[src/rtl/dcache_ctrl.sv]
// Controller FSM for a direct-mapped write-back data cache (tag-array responder, memory sequencer).
// Latency: hits complete in the request cycle; misses stall for WRITE_BACK + ALLOCATE wait + fill + UPDATE.
// Backpressure: stall holds the core while a miss is serviced; memory handshakes via level requests and a mem_ready pulse.
module dcache_ctrl #(
  parameter int IDX    = 12,
  parameter int TAG    = 9,
  parameter int OFF    = 4,
  parameter int ADDR_W = TAG + IDX + OFF
) (
  input  logic              clk,
  input  logic              rst,
  input  logic              cpu_read,
  input  logic              cpu_write,
  input  logic [ADDR_W-1:0] cpu_addr,
  input  logic              hit,
  input  logic              dirty,
  input  logic [TAG-1:0]    victim_tag,
  input  logic              mem_ready,
  output logic              stall,
  output logic [IDX-1:0]    index,
  output logic [TAG-1:0]    tag_in,
  output logic              replace_tag,
  output logic              valid_in,
  output logic              dirty_in,
  output logic              data_we,
  output logic              fill_we,
  output logic              mem_read,
  output logic              mem_write,
  output logic [ADDR_W-1:0] mem_addr
);

  typedef enum logic [1:0] {IDLE, WRITE_BACK, ALLOCATE, UPDATE} state_t;

  state_t               state;
  logic [TAG+IDX-1:0]   miss_addr;  // {tag, index} of the line being serviced
  logic [TAG-1:0]       wb_tag;     // tag of the dirty victim being written back

  logic                 cpu_req;
  logic [TAG-1:0]       cpu_tag;
  logic [IDX-1:0]       cpu_idx;
  logic                 unused_offset;

  assign cpu_req       = cpu_read | cpu_write;
  assign cpu_tag       = cpu_addr[ADDR_W-1 -: TAG];
  assign cpu_idx       = cpu_addr[OFF +: IDX];
  // Byte offset only selects a word inside the line; the controller works on whole lines.
  assign unused_offset = ^cpu_addr[OFF-1:0];

  // State sequencing and capture of the miss line and victim tag at detection time.
  always_ff @(posedge clk or posedge rst) begin
    if (rst) begin
      state     <= IDLE;
      miss_addr <= '0;
      wb_tag    <= '0;
    end else begin
      case (state)
        IDLE: begin
          if (cpu_req && !hit) begin
            miss_addr <= cpu_addr[ADDR_W-1:OFF];
            wb_tag    <= victim_tag;
            state     <= dirty ? WRITE_BACK : ALLOCATE;
          end
        end
        WRITE_BACK: if (mem_ready) state <= ALLOCATE;
        ALLOCATE:   if (mem_ready) state <= UPDATE;
        UPDATE:     state <= IDLE;
        default:    state <= IDLE;
      endcase
    end
  end

  // Output decode; while rst is high every strobe and request is forced low.
  always_comb begin
    stall       = 1'b0;
    replace_tag = 1'b0;
    valid_in    = 1'b0;
    dirty_in    = 1'b0;
    data_we     = 1'b0;
    fill_we     = 1'b0;
    mem_read    = 1'b0;
    mem_write   = 1'b0;
    mem_addr    = '0;
    // Once a miss is latched the core address is no longer trusted for indexing.
    index       = (state == IDLE) ? cpu_idx : miss_addr[IDX-1:0];
    tag_in      = (state == IDLE) ? cpu_tag : miss_addr[TAG+IDX-1:IDX];
    if (!rst) begin
      case (state)
        IDLE: begin
          if (cpu_req && hit && cpu_write) begin
            data_we     = 1'b1;
            replace_tag = 1'b1;
            valid_in    = 1'b1;
            dirty_in    = 1'b1;
          end else if (cpu_req && !hit) begin
            stall = 1'b1;
          end
        end
        WRITE_BACK: begin
          stall     = 1'b1;
          mem_write = 1'b1;
          mem_addr  = {wb_tag, index, {OFF{1'b0}}};
        end
        ALLOCATE: begin
          stall    = 1'b1;
          mem_read = 1'b1;
          mem_addr = {tag_in, index, {OFF{1'b0}}};
          if (mem_ready) begin
            fill_we     = 1'b1;
            replace_tag = 1'b1;
            valid_in    = 1'b1;
          end
        end
        UPDATE: stall = 1'b1;
        default: stall = 1'b0;
      endcase
    end
  end

endmodule

[config.mk]
export PLATFORM = ihp-sg13g2
export DESIGN_NAME = dcache_ctrl
export DESIGN_NICKNAME = d
export VERILOG_FILES = /design/src/rtl/dcache_ctrl.sv
export SDC_FILE = /design/constraint.sdc
export NUM_CORES = 1
export LEC_CHECK = 0
export BUFFER_PORTS_ARGS = -buffer_cell sg13g2_buf_2
export CAP_MARGIN = 30
export CORE_ASPECT_RATIO = 0.7
export CORE_UTILIZATION = 40
export CTS_BUF_LIST = sg13g2_buf_16
export CTS_CLUSTER_DIAMETER = 50
export DETAILED_ROUTE_END_ITERATION = 7
export HOLD_SLACK_MARGIN = 0.06
export PLACE_DENSITY = 0.72
export SKIP_LAST_GASP = 1
export SLEW_MARGIN = 20
export SYNTH_ARGS = -nofsm -noshare
export SYNTH_HDL_FRONTEND = slang
export SYNTH_SLANG_ARGS = --single-unit
[constraint.sdc]
create_clock -name clk -period 1 [get_ports clk]
set_input_delay 0.1 -clock clk [delete_from_list [all_inputs] [get_ports clk]]
set_output_delay 0.1 -clock clk [all_outputs]
set_load 0.01 [all_outputs]
# Word level (Yosys, flattened, before mapping)
# Cells that the tools add are included.
[totals]
word_cells = 43
input_bits = 41
output_inout_bits = 54
register_bits = 32
[op_classes]
eq_ne = 6
n_bitwise = 1
reduce_logical = 8
mux = 25
[ops]
columns = ["cell", "count"]
rows = [
  ["one-hot mux 25 bit (2 select lines)", 1],
  ["two-way mux 25 bit", 1],
  ["two-way mux 1 bit", 14],
  ["two-way mux 12 bit", 1],
  ["two-way mux 9 bit", 1],
  ["two-way mux 2 bit", 4],
  ["one-hot mux 2 bit (4 select lines)", 1],
  ["equality test 2 bit (second input constant)", 2],
  ["inequality test 2 bit (second input constant)", 2],
  ["one-hot mux 1 bit (2 select lines)", 2],
  ["logical AND 1 bit", 3],
  ["AND reduction 3 bit", 1],
  ["OR reduction 3 bit", 1],
  ["equality test 2 x 1 -> 1 bit (second input constant)", 1],
  ["logical NOT 2 bit", 1],
  ["inequality test 2 x 1 -> 1 bit (second input constant)", 1],
  ["AND reduction 2 bit", 1],
  ["logical NOT 1 bit", 1],
  ["OR 1 bit", 1],
]

# Longest topological paths before layout
# Gate-level depths: netlist of run 1.
[depth]
word_depth = 6
ltp_mapped = 5
mapped_depth_nobuf = 3

# Least setup slack after synthesis of run 1
# Ideal clock, no wire load.
[synth_path]
kind = "input to output"
startpoint = "input port rst"
endpoint = "output port mem_addr[16]"
t_required_ns = 0.900
stages = 4
path_buffers = 1
setup_slack_ns = -0.127
t_arrival_ns = 1.027
cell_sequence = "inv_1 -> nand2b_1 -> buf_1 -> o21ai_1"
[synth_via]
elab_chain_cells = 1
[synth_rtl]
columns = ["item", "line_no", "text"]
rows = [
  ["start, declared", "11", "input logic rst,"],
  ["two-way mux 25 bit", "86", "if (!rst) begin"],
  ["end, declared", "29", "output logic [ADDR_W-1:0] mem_addr"],
]
# No other way between the ends.

# Worst setup path after layout of run 1
[layout_path]
startpoint = "register state[1]"
endpoint = "output port tag_in[1]"
[layout_via]
elab_chain_cells = 2
[layout_rtl]
columns = ["item", "line_no", "text"]
rows = [
  ["start, declared", "34", "state_t state;"],
  ["start signal, assigned", "61", "state <= dirty ? WRITE_BACK : ALLOCATE;"],
  ["logical NOT 2 bit", "85", "tag_in = (state == IDLE) ? cpu_tag : miss_addr[TAG+IDX-1:IDX];"],
  ["two-way mux 9 bit", "85", ""],
  ["end, declared", "21", "output logic [TAG-1:0] tag_in,"],
]
# No other way between the ends.

==> results of run 1 <==
[per-layer routing]
layer	track usage [%]	vias up	wire [microns]
Metal1	-	813	-
Metal2	13.6	655	3610
Metal3	12.0	11	3730
Metal4	0.201	0	63
Metal5	0	-	0
[repair_timing]
| action | CTS | global route |
|---|---|---|
| resized for setup | 20 | 13 |
| pin swaps | 1 | 3 |
| endpoints found under the setup margin | 43 | 71 |
| setup buffers | 5 | 4 |
[power breakdown]
part | total [mW] | internal, mW | switching (mW)
clock | 1.75 | 1.30 | 0.444
combinational | 3.11 | 1.95 | 1.16
sequential | 2.91 | 2.63 | 0.280
total | 7.77 | 5.88 | 1.89
[sequential cells by signal, indices dropped and copies added, names as in the netlist]
register,count
miss_addr,21
state,2
wb_tag,9
[kinds of logic after synthesis]
family	after synthesis	synth area share [%]
AO/OA/AOI/OAI	14	4.09
buffers and inverters	29	8.36
other	1	0.221
AND/OR/NAND/NOR	39	11.3
multiplexers	51	28.2
flip-flops	32	47.8
[area by class of cell]
cell class                 count  area [sq um]  share of cell area [%]
clock buffer                   9           408                    8.42
inverter                      12          67.1                    1.38
multi-input combinational    104          1450                    29.9
sequential                    32          1570                    32.4
tie                            4          29.0                   0.599
timing repair buffer         120          1320                    27.3
[worst paths after layout]
check                           cells after the start            end
min in group asynchronous                           2   miss_addr[0]
worst max register to register                      5      wb_tag[3]
max in group asynchronous                           4  miss_addr[13]
worst max-delay path                                6      tag_in[1]
worst min-delay path                                2      wb_tag[0]
worst min register to register                      1      wb_tag[0]
[cells in the final DEF (no fill, tap or decap), types with 4 or more instances in the layout]
master,instances
inv_1,11
buf_1,13
and2_1,16
nand3_1,9
buf_8,10
tielo,4
buf_2,93
mux2_1,51
dfrbpq_1,30
o21ai_1,11
buf_16,12
[metrics by stage]
step | TNS, ns | area (sq um) | util, % | hold slack, ns | power [mW]
CTS | -0.696 | 4730 | 61.3 | 0.127 | 7.67
global route | -4.96 | 4850 | 62.8 | 0.125 | 8.17
detailed placement | 0 | 4130 | 53.5 | 0.295 | 5.52
floorplan | 0 | 3300 | - | 0.186 | 4.54
finish | -1.22 | 4850 | 62.8 | 0.136 | 7.77
global placement | 0 | 4130 | 53.5 | 0.286 | 5.47
[worst reg2reg max path: stages (launching register included)]
cell,delay (ns)
dfrbpq_2,0.20
buf_1,0.11
nor4_2,0.21
buf_8,0.14
buf_1,0.09
mux2_1,0.16
==> reports/metrics.json, run 1 <==
{
  "outcome": {
    "result_of_the_run": "complete, but fails checks",
    "failed_checks": "setup timing"
  },
  "clock_network": {
    "cts_buffers": 9,
    "clkSinkCount": 32,
    "tritoncts_clock_tree": "done",
    "cts_hold_buf": 0,
    "cts.path.max_buffers": 2,
    "cts-htree-levels": 3,
    "clkTransAtPathRegs_ns": 0.02,
    "clkLatencyLatePin_ns": 0.16,
    "cts_root_buf": "buf_16"
  },
  "logic_synthesis": {
    "synth_top_area_share_pct": 47.8,
    "syn-cell-area_sq_mm": 0.00328,
    "synth_seq_area_share_pct": 47.8,
    "synth-warning-count": 1,
    "synth.most_common_cell": "mux2_1",
    "postSynthAreaPerCell_sq_um": 19.8,
    "synth_top_cells_by_count": "mux2_1, dfrbpq_1, and2_1",
    "largest_cells_by_area_after_synthesis": "dfrbpq_1, mux2_1, and2_1, buf_8, o21ai_1",
    "ys.flop_type": "dfrbpq_1",
    "netlist_instances": 166,
    "yosys.area.top_type": "dfrbpq_1",
    "number_of_library_cell_types_mapped_by_synthesis": 22,
    "ys_ff_latch": 32
  },
  "setup_path": {
    "timing.setup.critical_path_class": "reg2out",
    "slowest_stage": "dfrbpq_2",
    "timing.critical_path.slowest_cell_delay_ns": 0.20,
    "crit_chain": "buf_8, nor2_2, buf_8, buf_16, mux2_1, buf_2",
    "critPathRequiredTime_ns": 0.90,
    "cpLargestDelayFamily": "buffers and inverters",
    "regToRegStartpoint": "state[1]",
    "reg2reg_setup_slack_ns": -0.03,
    "crit_path_end_kind": "output pin",
    "crit_path_start": "state[1]",
    "worst_ep_arrival_time_ns": 0.95,
    "critical_path.n_buffers_inverters": 4,
    "crit_top_cell": "buf_8",
    "worstSetupStartpointType": "flop",
    "highest_net_fanout_along_the_worst_path": 7
  },
  "sta": {
    "final_max_slew_viol_count": 0,
    "fin_worst_skew_ns": 0.00222,
    "min_period_over_period_pct": 105,
    "achievable-frequency_mhz": 954,
    "worstMarginPinSlew_ns": 0.221,
    "rsz0062_at_grt": "true",
    "final.min_clock_period_ns": 1.05,
    "worst_case_setup_margin_in_the_final_layout_ns": -0.0485,
    "max-slew-margin-rel_pct": 91.2,
    "final-setup-viol-count": 56,
    "drv_fanout": 0,
    "finalHoldViolCount": 0
  },
  "global_route": {
    "via_count_of_the_first_global_routing_pass": 1716,
    "global_route.usage.total_pct": 6.43,
    "antenna_found_initial": 0,
    "grt_max_degree": 9,
    "global_route_wire_length_before_repair_microns": 11200,
    "globalRoute.totalOverflow": 0
  },
  "floorplan": {
    "die_height_microns": 111,
    "placementRows": 19,
    "nWellTaps": 0,
    "chipWidth_microns": 143,
    "die_area_sq_mm": 0.0159,
    "pin_count": 95,
    "floorplan.core_area_sq_mm": 0.00772,
    "initial_core_util_pct": 42.5
  },
  "job": {
    "maxCapViolations": 0
  },
  "power_and_ir_drop": {
    "power.static_leakage_nw": 223,
    "ir_drop_v": 0.0110,
    "powerDensity_mw_per_mm2": 1600
  },
  "min_path": {
    "hp-class": "in2reg",
    "min-delay-start": "victim_tag[0]"
  },
  "final_layout": {
    "diodes_inserted": 0,
    "layout.filler_cells": 409,
    "areaGrowthSynthToFinish_pct": 47.9,
    "nets": 324,
    "layout-drive-gt1-share_pct": 44.5,
    "number_of_standard_cells_in_the_layout_taps_in_and_fillers_out": 281
  },
  "detailed_routing": {
    "routed_wl_microns": 7400,
    "detail_route.first_pass.iterations": 4,
    "route.detailed.vias_per_inst": 5.26,
    "post_drt_wl_per_cell_microns": 26.3,
    "drc_errors": 0,
    "drtIter0Drc": 43,
    "ant_nets": 0,
    "vias_post_dr": 1479
  },
  "place": {
    "placed_cells": 263,
    "hpwlAfterDp_microns": 5970,
    "io_buffer_count": 86,
    "pre_cts_ws_ns": 0.0156,
    "gp_congestion": 0.556
  }
}
No activity file was read; power rests on OpenSTA's default activity.
==> inputs of run 2 (changes only) <==
--- a/config.mk
+++ b/config.mk
@@ -5,6 +5,7 @@
 export SDC_FILE = /design/constraint.sdc
 export NUM_CORES = 1
 export LEC_CHECK = 0
+export ABC_AREA = 1
 export BUFFER_PORTS_ARGS = -buffer_cell sg13g2_buf_2
 export CAP_MARGIN = 30
 export CORE_ASPECT_RATIO = 0.7
@@ -13,7 +14,7 @@
 export CTS_CLUSTER_DIAMETER = 50
 export DETAILED_ROUTE_END_ITERATION = 7
 export HOLD_SLACK_MARGIN = 0.06
-export PLACE_DENSITY = 0.72
+export PLACE_DENSITY = 0.71
 export SKIP_LAST_GASP = 1
 export SLEW_MARGIN = 20
 export SYNTH_ARGS = -nofsm -noshare
==> reports/metrics.json, run 2 <==
{
  "clock_network": {
    "cts.path.max_buffers": {"value": 2, "change": "unchanged"},
    "clkLatencyLatePin": {"value": 0.16, "unit": "ns", "change": "about the same"},
    "cts-htree-levels": {"value": 3, "change": "unchanged"},
    "cts_hold_buf": {"value": 0, "change": "unchanged"},
    "cts_buffers": {"value": 9, "change": "unchanged"},
    "clkSinkCount": {"value": 32, "change": "unchanged"},
    "cts_root_buf": {"value": "buf_16", "change": "unchanged"},
    "tritoncts_clock_tree": {"value": "done", "change": "unchanged"},
    "clkTransAtPathRegs": {"value": 0.02, "unit": "ns", "change": "about the same"}
  },
  "sta": {
    "final.min_clock_period": {"value": 1.00, "unit": "ns", "change": "was 1.05 ns"},
    "max-slew-margin-rel": {"value": 91.4, "unit": "%", "change": "was 91.2%"},
    "final-setup-viol-count": {"value": 1, "change": "was 56"},
    "min_period_over_period": {"value": 100, "unit": "%", "change": "was 105%"},
    "drv_fanout": {"value": 0, "change": "unchanged"},
    "worstMarginPinSlew": {"value": 0.216, "unit": "ns", "change": "was 0.221 ns"},
    "worst_case_setup_margin_in_the_final_layout": {"value": -0.000227, "unit": "ns", "change": "was -0.0485 ns"},
    "achievable-frequency": {"value": 1000, "unit": "MHz", "change": "was 954 MHz"},
    "fin_worst_skew": {"value": 0.00254, "unit": "ns", "change": "was 0.00222 ns"},
    "final_max_slew_viol_count": {"value": 0, "change": "unchanged"},
    "rsz0062_at_grt": {"value": "true", "change": "unchanged"},
    "finalHoldViolCount": {"value": 0, "change": "unchanged"}
  },
  "setup_path": {
    "slowest_stage": {"value": "dfrbpq_2", "change": "unchanged"},
    "crit_top_cell": {"value": "buf_2", "change": "was buf_8"},
    "highest_net_fanout_along_the_worst_path": {"value": 8, "change": "was 7"},
    "crit_path_end_kind": {"value": "output pin", "change": "unchanged"},
    "timing.setup.critical_path_class": {"value": "reg2out", "change": "unchanged"},
    "reg2reg_setup_slack": {"value": 0.05, "unit": "ns", "change": "was -0.03 ns"},
    "cpLargestDelayFamily": {"value": "buffers and inverters", "change": "unchanged"},
    "critical_path.n_buffers_inverters": {"value": 4, "change": "unchanged"},
    "timing.critical_path.slowest_cell_delay": {"value": 0.21, "unit": "ns", "change": "was 0.20 ns"},
    "worst_ep_arrival_time": {"value": 0.90, "unit": "ns", "change": "was 0.95 ns"},
    "critPathRequiredTime": {"value": 0.90, "unit": "ns", "change": "about the same"},
    "worstSetupStartpointType": {"value": "flop", "change": "unchanged"},
    "crit_chain": {"value": "inv_4, nor3_2, buf_2, buf_8, nand2_1, o21ai_1, buf_2", "change": "was buf_8, nor2_2, buf_8, buf_16, mux2_1, buf_2"}
  },
  "logic_synthesis": {
    "synth_top_area_share": {"value": 45.2, "unit": "%", "change": "was 47.8%"},
    "ys_ff_latch": {"value": 32, "change": "unchanged"},
    "synth_comb_area_leader": {"value": "simple AND/OR/NAND/NOR gates", "change": "was multiplexers"},
    "netlist_instances": {"value": 249, "change": "was 166"},
    "postSynthAreaPerCell": {"value": 13.9, "unit": "sq um", "change": "was 19.8 sq um"},
    "number_of_library_cell_types_mapped_by_synthesis": {"value": 20, "change": "was 22"},
    "synth-warning-count": {"value": 1, "change": "unchanged"},
    "synth_xor_xnor_area_share": {"value": 0.838, "unit": "%", "change": "was 0%"},
    "syn-cell-area": {"value": 0.00347, "unit": "sq mm", "change": "was 0.00328 sq mm"},
    "yosys.area.top_type": {"value": "dfrbpq_1", "change": "unchanged"},
    "synth-compound-area-share": {"value": 16.5, "unit": "%", "change": "was 4.09%"},
    "ys.flop_type": {"value": "dfrbpq_1", "change": "unchanged"},
    "synth_seq_area_share": {"value": 45.2, "unit": "%", "change": "was 47.8%"},
    "synth-simple-area-share": {"value": 22.2, "unit": "%", "change": "was 11.3%"},
    "largest_cells_by_area_after_synthesis": {"value": "dfrbpq_1, a21oi_1, o21ai_1, nand2_1, nor2_1", "change": "was dfrbpq_1, mux2_1, and2_1, buf_8, o21ai_1"},
    "synth.mux.area_fraction": {"value": 0, "unit": "%", "change": "was 28.2%"},
    "synth_top_cells_by_count": {"value": "inv_1, nand2_1, a21oi_1, dfrbpq_1", "change": "was mux2_1, dfrbpq_1, and2_1"}
  },
  "detailed_routing": {
    "routed_wl": {"value": 7770, "unit": "microns", "change": "was 7400 microns"},
    "vias_post_dr": {"value": 1812, "change": "was 1479"},
    "ant_nets": {"value": 0, "change": "unchanged"},
    "post_drt_wl_per_cell": {"value": 21.2, "unit": "microns", "change": "was 26.3 microns"},
    "drc_errors": {"value": 0, "change": "unchanged"},
    "drtIter0Drc": {"value": 50, "change": "was 43"},
    "detail_route.first_pass.iterations": {"value": 4, "change": "unchanged"},
    "route.detailed.vias_per_inst": {"value": 4.95, "change": "was 5.26"}
  },
  "floorplan": {
    "initial_core_util": {"value": 41.3, "unit": "%", "change": "was 42.5%"},
    "chipWidth": {"value": 146, "unit": "microns", "change": "was 143 microns"},
    "nWellTaps": {"value": 0, "change": "unchanged"},
    "die_height": {"value": 113, "unit": "microns", "change": "was 111 microns"},
    "die_area": {"value": 0.0165, "unit": "sq mm", "change": "was 0.0159 sq mm"},
    "floorplan.core_area": {"value": 0.00838, "unit": "sq mm", "change": "was 0.00772 sq mm"},
    "placementRows": {"value": 20, "change": "was 19"},
    "pin_count": {"value": 95, "change": "unchanged"}
  },
  "final_layout": {
    "finish.instance_area": {"value": 0.00484, "unit": "sq mm", "change": "was 0.00485 sq mm"},
    "nets": {"value": 409, "change": "was 324"},
    "largestRegisters": {"value": "miss_addr: 21 flops, wb_tag: 9 flops, state: 2 flops", "change": "unchanged"},
    "number_of_standard_cells_in_the_layout_taps_in_and_fillers_out": {"value": 366, "change": "was 281"},
    "layout-drive-gt1-share": {"value": 38.8, "unit": "%", "change": "was 44.5%"},
    "areaGrowthSynthToFinish": {"value": 39.8, "unit": "%", "change": "was 47.9%"},
    "layout_common_cells": {"value": "buf_2, nand2_1, inv_1, a21oi_1", "change": "was buf_2, mux2_1, dfrbpq_1, and2_1, buf_1"},
    "layout_commonest_cell": {"value": "buf_2", "change": "unchanged"},
    "layout.core_utilization": {"value": 57.8, "unit": "%", "change": "was 62.8%"},
    "diodes_inserted": {"value": 0, "change": "unchanged"},
    "max_flop_register": {"value": "miss_addr", "change": "unchanged"},
    "largest_register_ffs": {"value": 21, "change": "unchanged"}
  },
  "place": {
    "gp_congestion": {"value": 0.584, "change": "was 0.556"},
    "pre_cts_ws": {"value": 0.0466, "unit": "ns", "change": "was 0.0156 ns"},
    "placed_cells": {"value": 349, "change": "was 263"},
    "io_buffer_count": {"value": 86, "change": "unchanged"},
    "hpwlAfterDp": {"value": 6350, "unit": "microns", "change": "was 5970 microns"},
    "detailed_place.area": {"value": 0.00427, "unit": "sq mm", "change": "was 0.00413 sq mm"}
  },
  "global_route": {
    "grt_max_degree": {"value": 9, "change": "unchanged"},
    "global_route_wire_length_before_repair": {"value": 12000, "unit": "microns", "change": "was 11200 microns"},
    "global_route.usage.total": {"value": 6.64, "unit": "%", "change": "was 6.43%"},
    "antenna_found_initial": {"value": 0, "change": "unchanged"},
    "globalRoute.totalOverflow": {"value": 0, "change": "unchanged"},
    "via_count_of_the_first_global_routing_pass": {"value": 1850, "change": "was 1716"}
  },
  "power_and_ir_drop": {
    "share_comb_of_total_power": {"value": 38.9, "unit": "%", "change": "was 40.1%"},
    "powerDensity": {"value": 1520, "unit": "mW/mm^2", "change": "was 1600 mW/mm^2"},
    "power.static_leakage": {"value": 257, "unit": "nW", "change": "was 223 nW"},
    "p_seq_share": {"value": 37.5, "unit": "%", "change": "was 37.4%"},
    "netSwitchingPower": {"value": 2.11, "unit": "mW", "change": "was 1.89 mW"},
    "ir_drop": {"value": 0.0147, "unit": "V", "change": "was 0.0110 V"},
    "p_int": {"value": 5.27, "unit": "mW", "change": "was 5.88 mW"},
    "finalPower": {"value": 7.38, "unit": "mW", "change": "was 7.77 mW"},
    "power.switching_fraction": {"value": 28.6, "unit": "%", "change": "was 24.3%"},
    "power.clock.fraction": {"value": 23.6, "unit": "%", "change": "was 22.5%"}
  },
  "min_path": {
    "hp-class": {"value": "in2reg", "change": "unchanged"}
  },
  "outcome": {
    "result_of_the_run": {"value": "complete, but fails checks", "change": "unchanged"},
    "failed_checks": {"value": "setup timing", "change": "unchanged"}
  },
  "job": {
    "maxCapViolations": {"value": 0, "change": "unchanged"}
  }
}
run 2: cell count changes after synthesis, sizes merged, moves of 2 or more:
cell,previous run,this run
buf,17,20
nand2,2,39
nor2b,1,12
nor4,2,0
nor2,3,36
nand3,9,3
mux2,51,0
inv,12,39
and2,16,0
o21ai,11,31
a21oi,1,32
nand2b,4,0
run 2: what timing repair did:
action / in CTS / in global routing
setup buffers: 4 / 4
pin swaps: 4 / 2
gates resized for setup: 14 / 8
setup endpoints to repair: 42 / 45
run 2: stage by stage:
step	setup TNS, ns	hold WS [ns]
after floorplan	0	0.202
after global placement	0	0.275
after detailed placement	0	0.273
after CTS	-0.103	0.0988
after global routing	-1.73	0.0994
final	-0.000227	0.112
run 2: routing by layer:
| metal | vias to the layer above | track usage, % | routed length, microns |
|---|---|---|---|
| Metal3 | 16 | 11.3 | 3770 |
| Metal5 | - | 0 | 0 |
| Metal2 | 770 | 15.8 | 3940 |
| Metal1 | 1026 | - | - |
| Metal4 | 0 | 0 | 66 |
run 2: cell families (layout without fill, tap and decap cells):
kind of cell / after synthesis / after routing
DFF: 32 / 32
AOI/OAI and AO/OA: 63 / 63
xor gates and xnor gates: 2 / 2
other: 1 / 4
buffers and inverters: 59 / 173
and+or+nand+nor: 92 / 92
run 2: area by class of cell:
cell class / count / area, sq um
fillers: 483 / 3540
flip-flops and latches: 32 / 1570
tie cells: 4 / 29.0
repair buffers: 125 / 1230
inverters: 39 / 232
multi-input cells: 157 / 1370
clock buffers: 9 / 408
run 2: worst min-delay path, cell delays in order:
cell and delay (ns):
buf_2 0.06, nor2_2 0.05, a21oi_1 0.03
run 2: path summary, 6_finish.rpt:
| check | start | depth (start not counted) | endpoint |
|---|---|---|---|
| max | state[1] | 7 | mem_addr[16] |
| min | victim_tag[3] | 3 | wb_tag[3] |
| max reg2reg | state[0] | 7 | wb_tag[2] |
| min reg2reg | wb_tag[4] | 2 | wb_tag[4] |
| max in group asynchronous | rst | 4 | wb_tag[4] |
| min in group asynchronous | rst | 3 | miss_addr[4] |
run 2: power by group through the flow:
stage	Combinational, mW	Sequential, mW	Clock, mW
after global placement	2.62	2.76	0
after floorplan	1.70	2.72	0
after global routing	3.18	2.82	1.82
after CTS	2.83	2.77	1.77
final	2.87	2.77	1.74
after detailed placement	2.68	2.77	0
==> inputs of run 3 (changes only) <==
--- a/config.mk
+++ b/config.mk
@@ -8,13 +8,11 @@
 export ABC_AREA = 1
 export BUFFER_PORTS_ARGS = -buffer_cell sg13g2_buf_2
 export CAP_MARGIN = 30
-export CORE_ASPECT_RATIO = 0.7
-export CORE_UTILIZATION = 40
+export CORE_UTILIZATION = 35
 export CTS_BUF_LIST = sg13g2_buf_16
 export CTS_CLUSTER_DIAMETER = 50
 export DETAILED_ROUTE_END_ITERATION = 7
 export HOLD_SLACK_MARGIN = 0.06
-export PLACE_DENSITY = 0.71
 export SKIP_LAST_GASP = 1
 export SLEW_MARGIN = 20
 export SYNTH_ARGS = -nofsm -noshare
==> reports/metrics.json, run 3 (synthesis results as in run 2) <==
{
  "setup_path": {
    "highest_net_fanout_along_the_worst_path": {"value": 8, "change": "unchanged"},
    "regToRegStartpoint": {"value": "state[1]", "change": "was state[0]"},
    "crit_path_end_kind": {"value": "output pin", "change": "unchanged"},
    "crit-reg2reg-capture": {"value": "miss_addr[7]", "change": "was wb_tag[2]"},
    "reg2reg_setup_slack": {"value": 0, "unit": "ns", "change": "was 0.05 ns"},
    "timing.setup.critical_path_class": {"value": "reg2out", "change": "unchanged"},
    "worstSetupStartpointType": {"value": "flop", "change": "unchanged"},
    "critPathRequiredTime": {"value": 0.90, "unit": "ns", "change": "about the same"},
    "worst_ep_arrival_time": {"value": 0.97, "unit": "ns", "change": "was 0.90 ns"},
    "ff_to_ff_path_depth": {"value": 6, "change": "was 7"}
  },
  "final_layout": {
    "areaGrowthSynthToFinish": {"value": 54.6, "unit": "%", "change": "was 39.8%"},
    "layout-drive-gt1-share": {"value": 49.5, "unit": "%", "change": "was 38.8%"},
    "nets": {"value": 421, "change": "was 409"},
    "diodes_inserted": {"value": 0, "change": "unchanged"},
    "layout_commonest_cell": {"value": "buf_2", "change": "unchanged"},
    "largestRegisters": {"value": "miss_addr: 21 flops, wb_tag: 9 flops, state: 2 flops", "change": "unchanged"},
    "largest_register_ffs": {"value": 21, "change": "unchanged"},
    "layout_common_cells": {"value": "buf_2, inv_1, nand2_1, o21ai_1, dfrbpq_1", "change": "was buf_2, nand2_1, inv_1, a21oi_1"},
    "max_flop_register": {"value": "miss_addr", "change": "unchanged"},
    "finish.instance_area": {"value": 0.00536, "unit": "sq mm", "change": "was 0.00484 sq mm"}
  },
  "sta": {
    "min_period_over_period": {"value": 107, "unit": "%", "change": "was 100%"},
    "worst_case_setup_margin_in_the_final_layout": {"value": -0.0691, "unit": "ns", "change": "was -0.000227 ns"},
    "worstMarginPinSlew": {"value": 0.238, "unit": "ns", "change": "was 0.216 ns"},
    "final-setup-viol-count": {"value": 37, "change": "was 1"},
    "achievable-frequency": {"value": 935, "unit": "MHz", "change": "was 1000 MHz"},
    "max-slew-margin-rel": {"value": 90.5, "unit": "%", "change": "was 91.4%"},
    "final_max_slew_viol_count": {"value": 0, "change": "unchanged"},
    "finalHoldViolCount": {"value": 0, "change": "unchanged"},
    "final.min_clock_period": {"value": 1.07, "unit": "ns", "change": "was 1.00 ns"},
    "rsz0062_at_grt": {"value": "true", "change": "unchanged"},
    "fin_tns_setup": {"value": -0.872, "unit": "ns", "change": "was -0.000227 ns"},
    "drv_fanout": {"value": 0, "change": "unchanged"},
    "fin_worst_skew": {"value": 0.00214, "unit": "ns", "change": "was 0.00254 ns"},
    "holdWs": {"value": 0.116, "unit": "ns", "change": "was 0.112 ns"}
  },
  "place": {
    "io_buffer_count": {"value": 86, "change": "unchanged"},
    "detailed_place.area": {"value": 0.00433, "unit": "sq mm", "change": "was 0.00427 sq mm"},
    "pre_cts_ws": {"value": 0.0235, "unit": "ns", "change": "was 0.0466 ns"},
    "gp_congestion": {"value": 0.586, "change": "was 0.584"},
    "hpwlAfterDp": {"value": 6330, "unit": "microns", "change": "was 6350 microns"}
  },
  "floorplan": {
    "initial_core_util": {"value": 37.1, "unit": "%", "change": "was 41.3%"},
    "chipWidth": {"value": 135, "unit": "microns", "change": "was 146 microns"},
    "pin_count": {"value": 95, "change": "unchanged"},
    "die_area": {"value": 0.0181, "unit": "sq mm", "change": "was 0.0165 sq mm"},
    "floorplan.core_area": {"value": 0.00934, "unit": "sq mm", "change": "was 0.00838 sq mm"},
    "nWellTaps": {"value": 0, "change": "unchanged"},
    "die_height": {"value": 135, "unit": "microns", "change": "was 113 microns"},
    "placementRows": {"value": 25, "change": "was 20"}
  },
  "global_route": {
    "groute.layer.metal4.usage": {"value": 0, "unit": "%", "change": "unchanged"},
    "via_count_of_the_first_global_routing_pass": {"value": 1909, "change": "was 1850"},
    "gr-usage-metal3": {"value": 9.61, "unit": "%", "change": "was 11.3%"},
    "grt_most_used_layer": {"value": "Metal2", "change": "unchanged"},
    "gr-usage-metal2": {"value": 15.3, "unit": "%", "change": "was 15.8%"},
    "global_route_wire_length_before_repair": {"value": 11900, "unit": "microns", "change": "was 12000 microns"},
    "globalRoute.totalOverflow": {"value": 0, "change": "unchanged"},
    "grt_max_degree": {"value": 9, "change": "unchanged"},
    "antenna_found_initial": {"value": 0, "change": "unchanged"},
    "global_route.usage.total": {"value": 6.06, "unit": "%", "change": "was 6.64%"}
  },
  "min_path": {
    "timing.hold.worst_endpoint": {"value": "wb_tag[3]", "change": "unchanged"},
    "hp-class": {"value": "in2reg", "change": "unchanged"},
    "min-delay-start": {"value": "victim_tag[3]", "change": "unchanged"},
    "hold_path_stages": {"value": 3, "change": "unchanged"}
  },
  "job": {
    "maxCapViolations": {"value": 0, "change": "unchanged"}
  },
  "detailed_routing": {
    "route.detailed.vias_per_inst": {"value": 4.92, "change": "was 4.95"},
    "metal4_length": {"value": 31, "unit": "microns", "change": "was 66 microns"},
    "drc_errors": {"value": 0, "change": "unchanged"},
    "metal3_wirelength": {"value": 3520, "unit": "microns", "change": "was 3770 microns"},
    "ant_nets": {"value": 0, "change": "unchanged"},
    "vias_post_dr": {"value": 1859, "change": "was 1812"},
    "routed_wl": {"value": 8320, "unit": "microns", "change": "was 7770 microns"},
    "drtIter0Drc": {"value": 47, "change": "was 50"},
    "detail_route.wirelength.metal2": {"value": 4770, "unit": "microns", "change": "was 3940 microns"},
    "detail_route.first_pass.iterations": {"value": 4, "change": "unchanged"},
    "post_drt_wl_per_cell": {"value": 22.0, "unit": "microns", "change": "was 21.2 microns"}
  },
  "power_and_ir_drop": {
    "power.static_leakage": {"value": 293, "unit": "nW", "change": "was 257 nW"},
    "finalPower": {"value": 8.35, "unit": "mW", "change": "was 7.38 mW"},
    "powerDensity": {"value": 1560, "unit": "mW/mm^2", "change": "was 1520 mW/mm^2"},
    "ir_drop": {"value": 0.0150, "unit": "V", "change": "was 0.0147 V"}
  },
  "clock_network": {
    "clkSinkCount": {"value": 32, "change": "unchanged"},
    "tritoncts_clock_tree": {"value": "done", "change": "unchanged"},
    "cts_root_buf": {"value": "buf_16", "change": "unchanged"},
    "cts-htree-levels": {"value": 3, "change": "unchanged"},
    "clkTransAtPathRegs": {"value": 0.02, "unit": "ns", "change": "about the same"},
    "clkLatencyLatePin": {"value": 0.16, "unit": "ns", "change": "about the same"},
    "cts_buffers": {"value": 9, "change": "unchanged"},
    "cts.path.max_buffers": {"value": 2, "change": "unchanged"}
  },
  "outcome": {
    "failed_checks": {"value": "setup timing", "change": "unchanged"},
    "result_of_the_run": {"value": "complete, but fails checks", "change": "unchanged"}
  }
}
-- run 3: cell count changes in the layout (fill, tap and decap cells not counted), sizes merged --
| cell | previous run | this run |
|---|---|---|
| buf | 134 | 146 |
-- run 3: layout make-up --
| type | count | area, sq um |
|---|---|---|
| Multi-Input combinational cell | 157 | 1580 |
| Timing Repair Buffer | 137 | 1540 |
| Sequential cell | 32 | 1570 |
| Tie cell | 4 | 29.0 |
| Inverter | 39 | 230 |
| Fill cell | 537 | 3990 |
| Clock buffer | 9 | 408 |
-- run 3: repair_timing --
| action | CTS | global route |
|---|---|---|
| pin swaps | 2 | 6 |
| endpoints found under the setup margin | 46 | 49 |
| hold buffers | 0 | 0 |
| resized for setup | 36 | 38 |
| setup buffers | 10 | 8 |
-- run 3: how the worst max path moves through the flow --
stage	startpoint	to	slack [ns]
final	state[1]	tag_in[1]	-0.07
after floorplan	rst	mem_addr[10]	0.06
after detailed placement	state[0]	wb_tag[6]	0.02
after global routing	state[0]	index[10]	-0.13
after CTS	state[0]	tag_in[0]	-0.06
after global placement	state[0]	wb_tag[6]	0.03
-- run 3: power by group --
group	internal, mW	total (mW)	switching (mW)
Clock	1.30	1.75	0.442
Sequential	2.54	2.84	0.303
Combinational	2.02	3.77	1.74
-- run 3: routing by layer --
| metal | share of wire [%] | up-vias |
|---|---|---|
| Metal5 | 0 | - |
| Metal1 | - | 1055 |
| Metal4 | 0.37 | 0 |
| Metal3 | 42 | 12 |
| Metal2 | 57 | 792 |
-- run 3: critical path, stage by stage (launching register included) --
cell and delay [ns]:
dfrbpq_2 0.21, nor2_2 0.14, buf_2 0.12, buf_8 0.09, buf_16 0.08, nor2_2 0.03
a21oi_2 0.05, buf_2 0.09
-- run 3: per-stage QoR --
step | cells | utilization [%]
after floorplan | 252 | -
after detailed placement | 352 | 46.3
after global routing | 378 | 57.3
after CTS | 371 | 54.1
after global placement | 352 | 46.3
final | 378 | 57.3
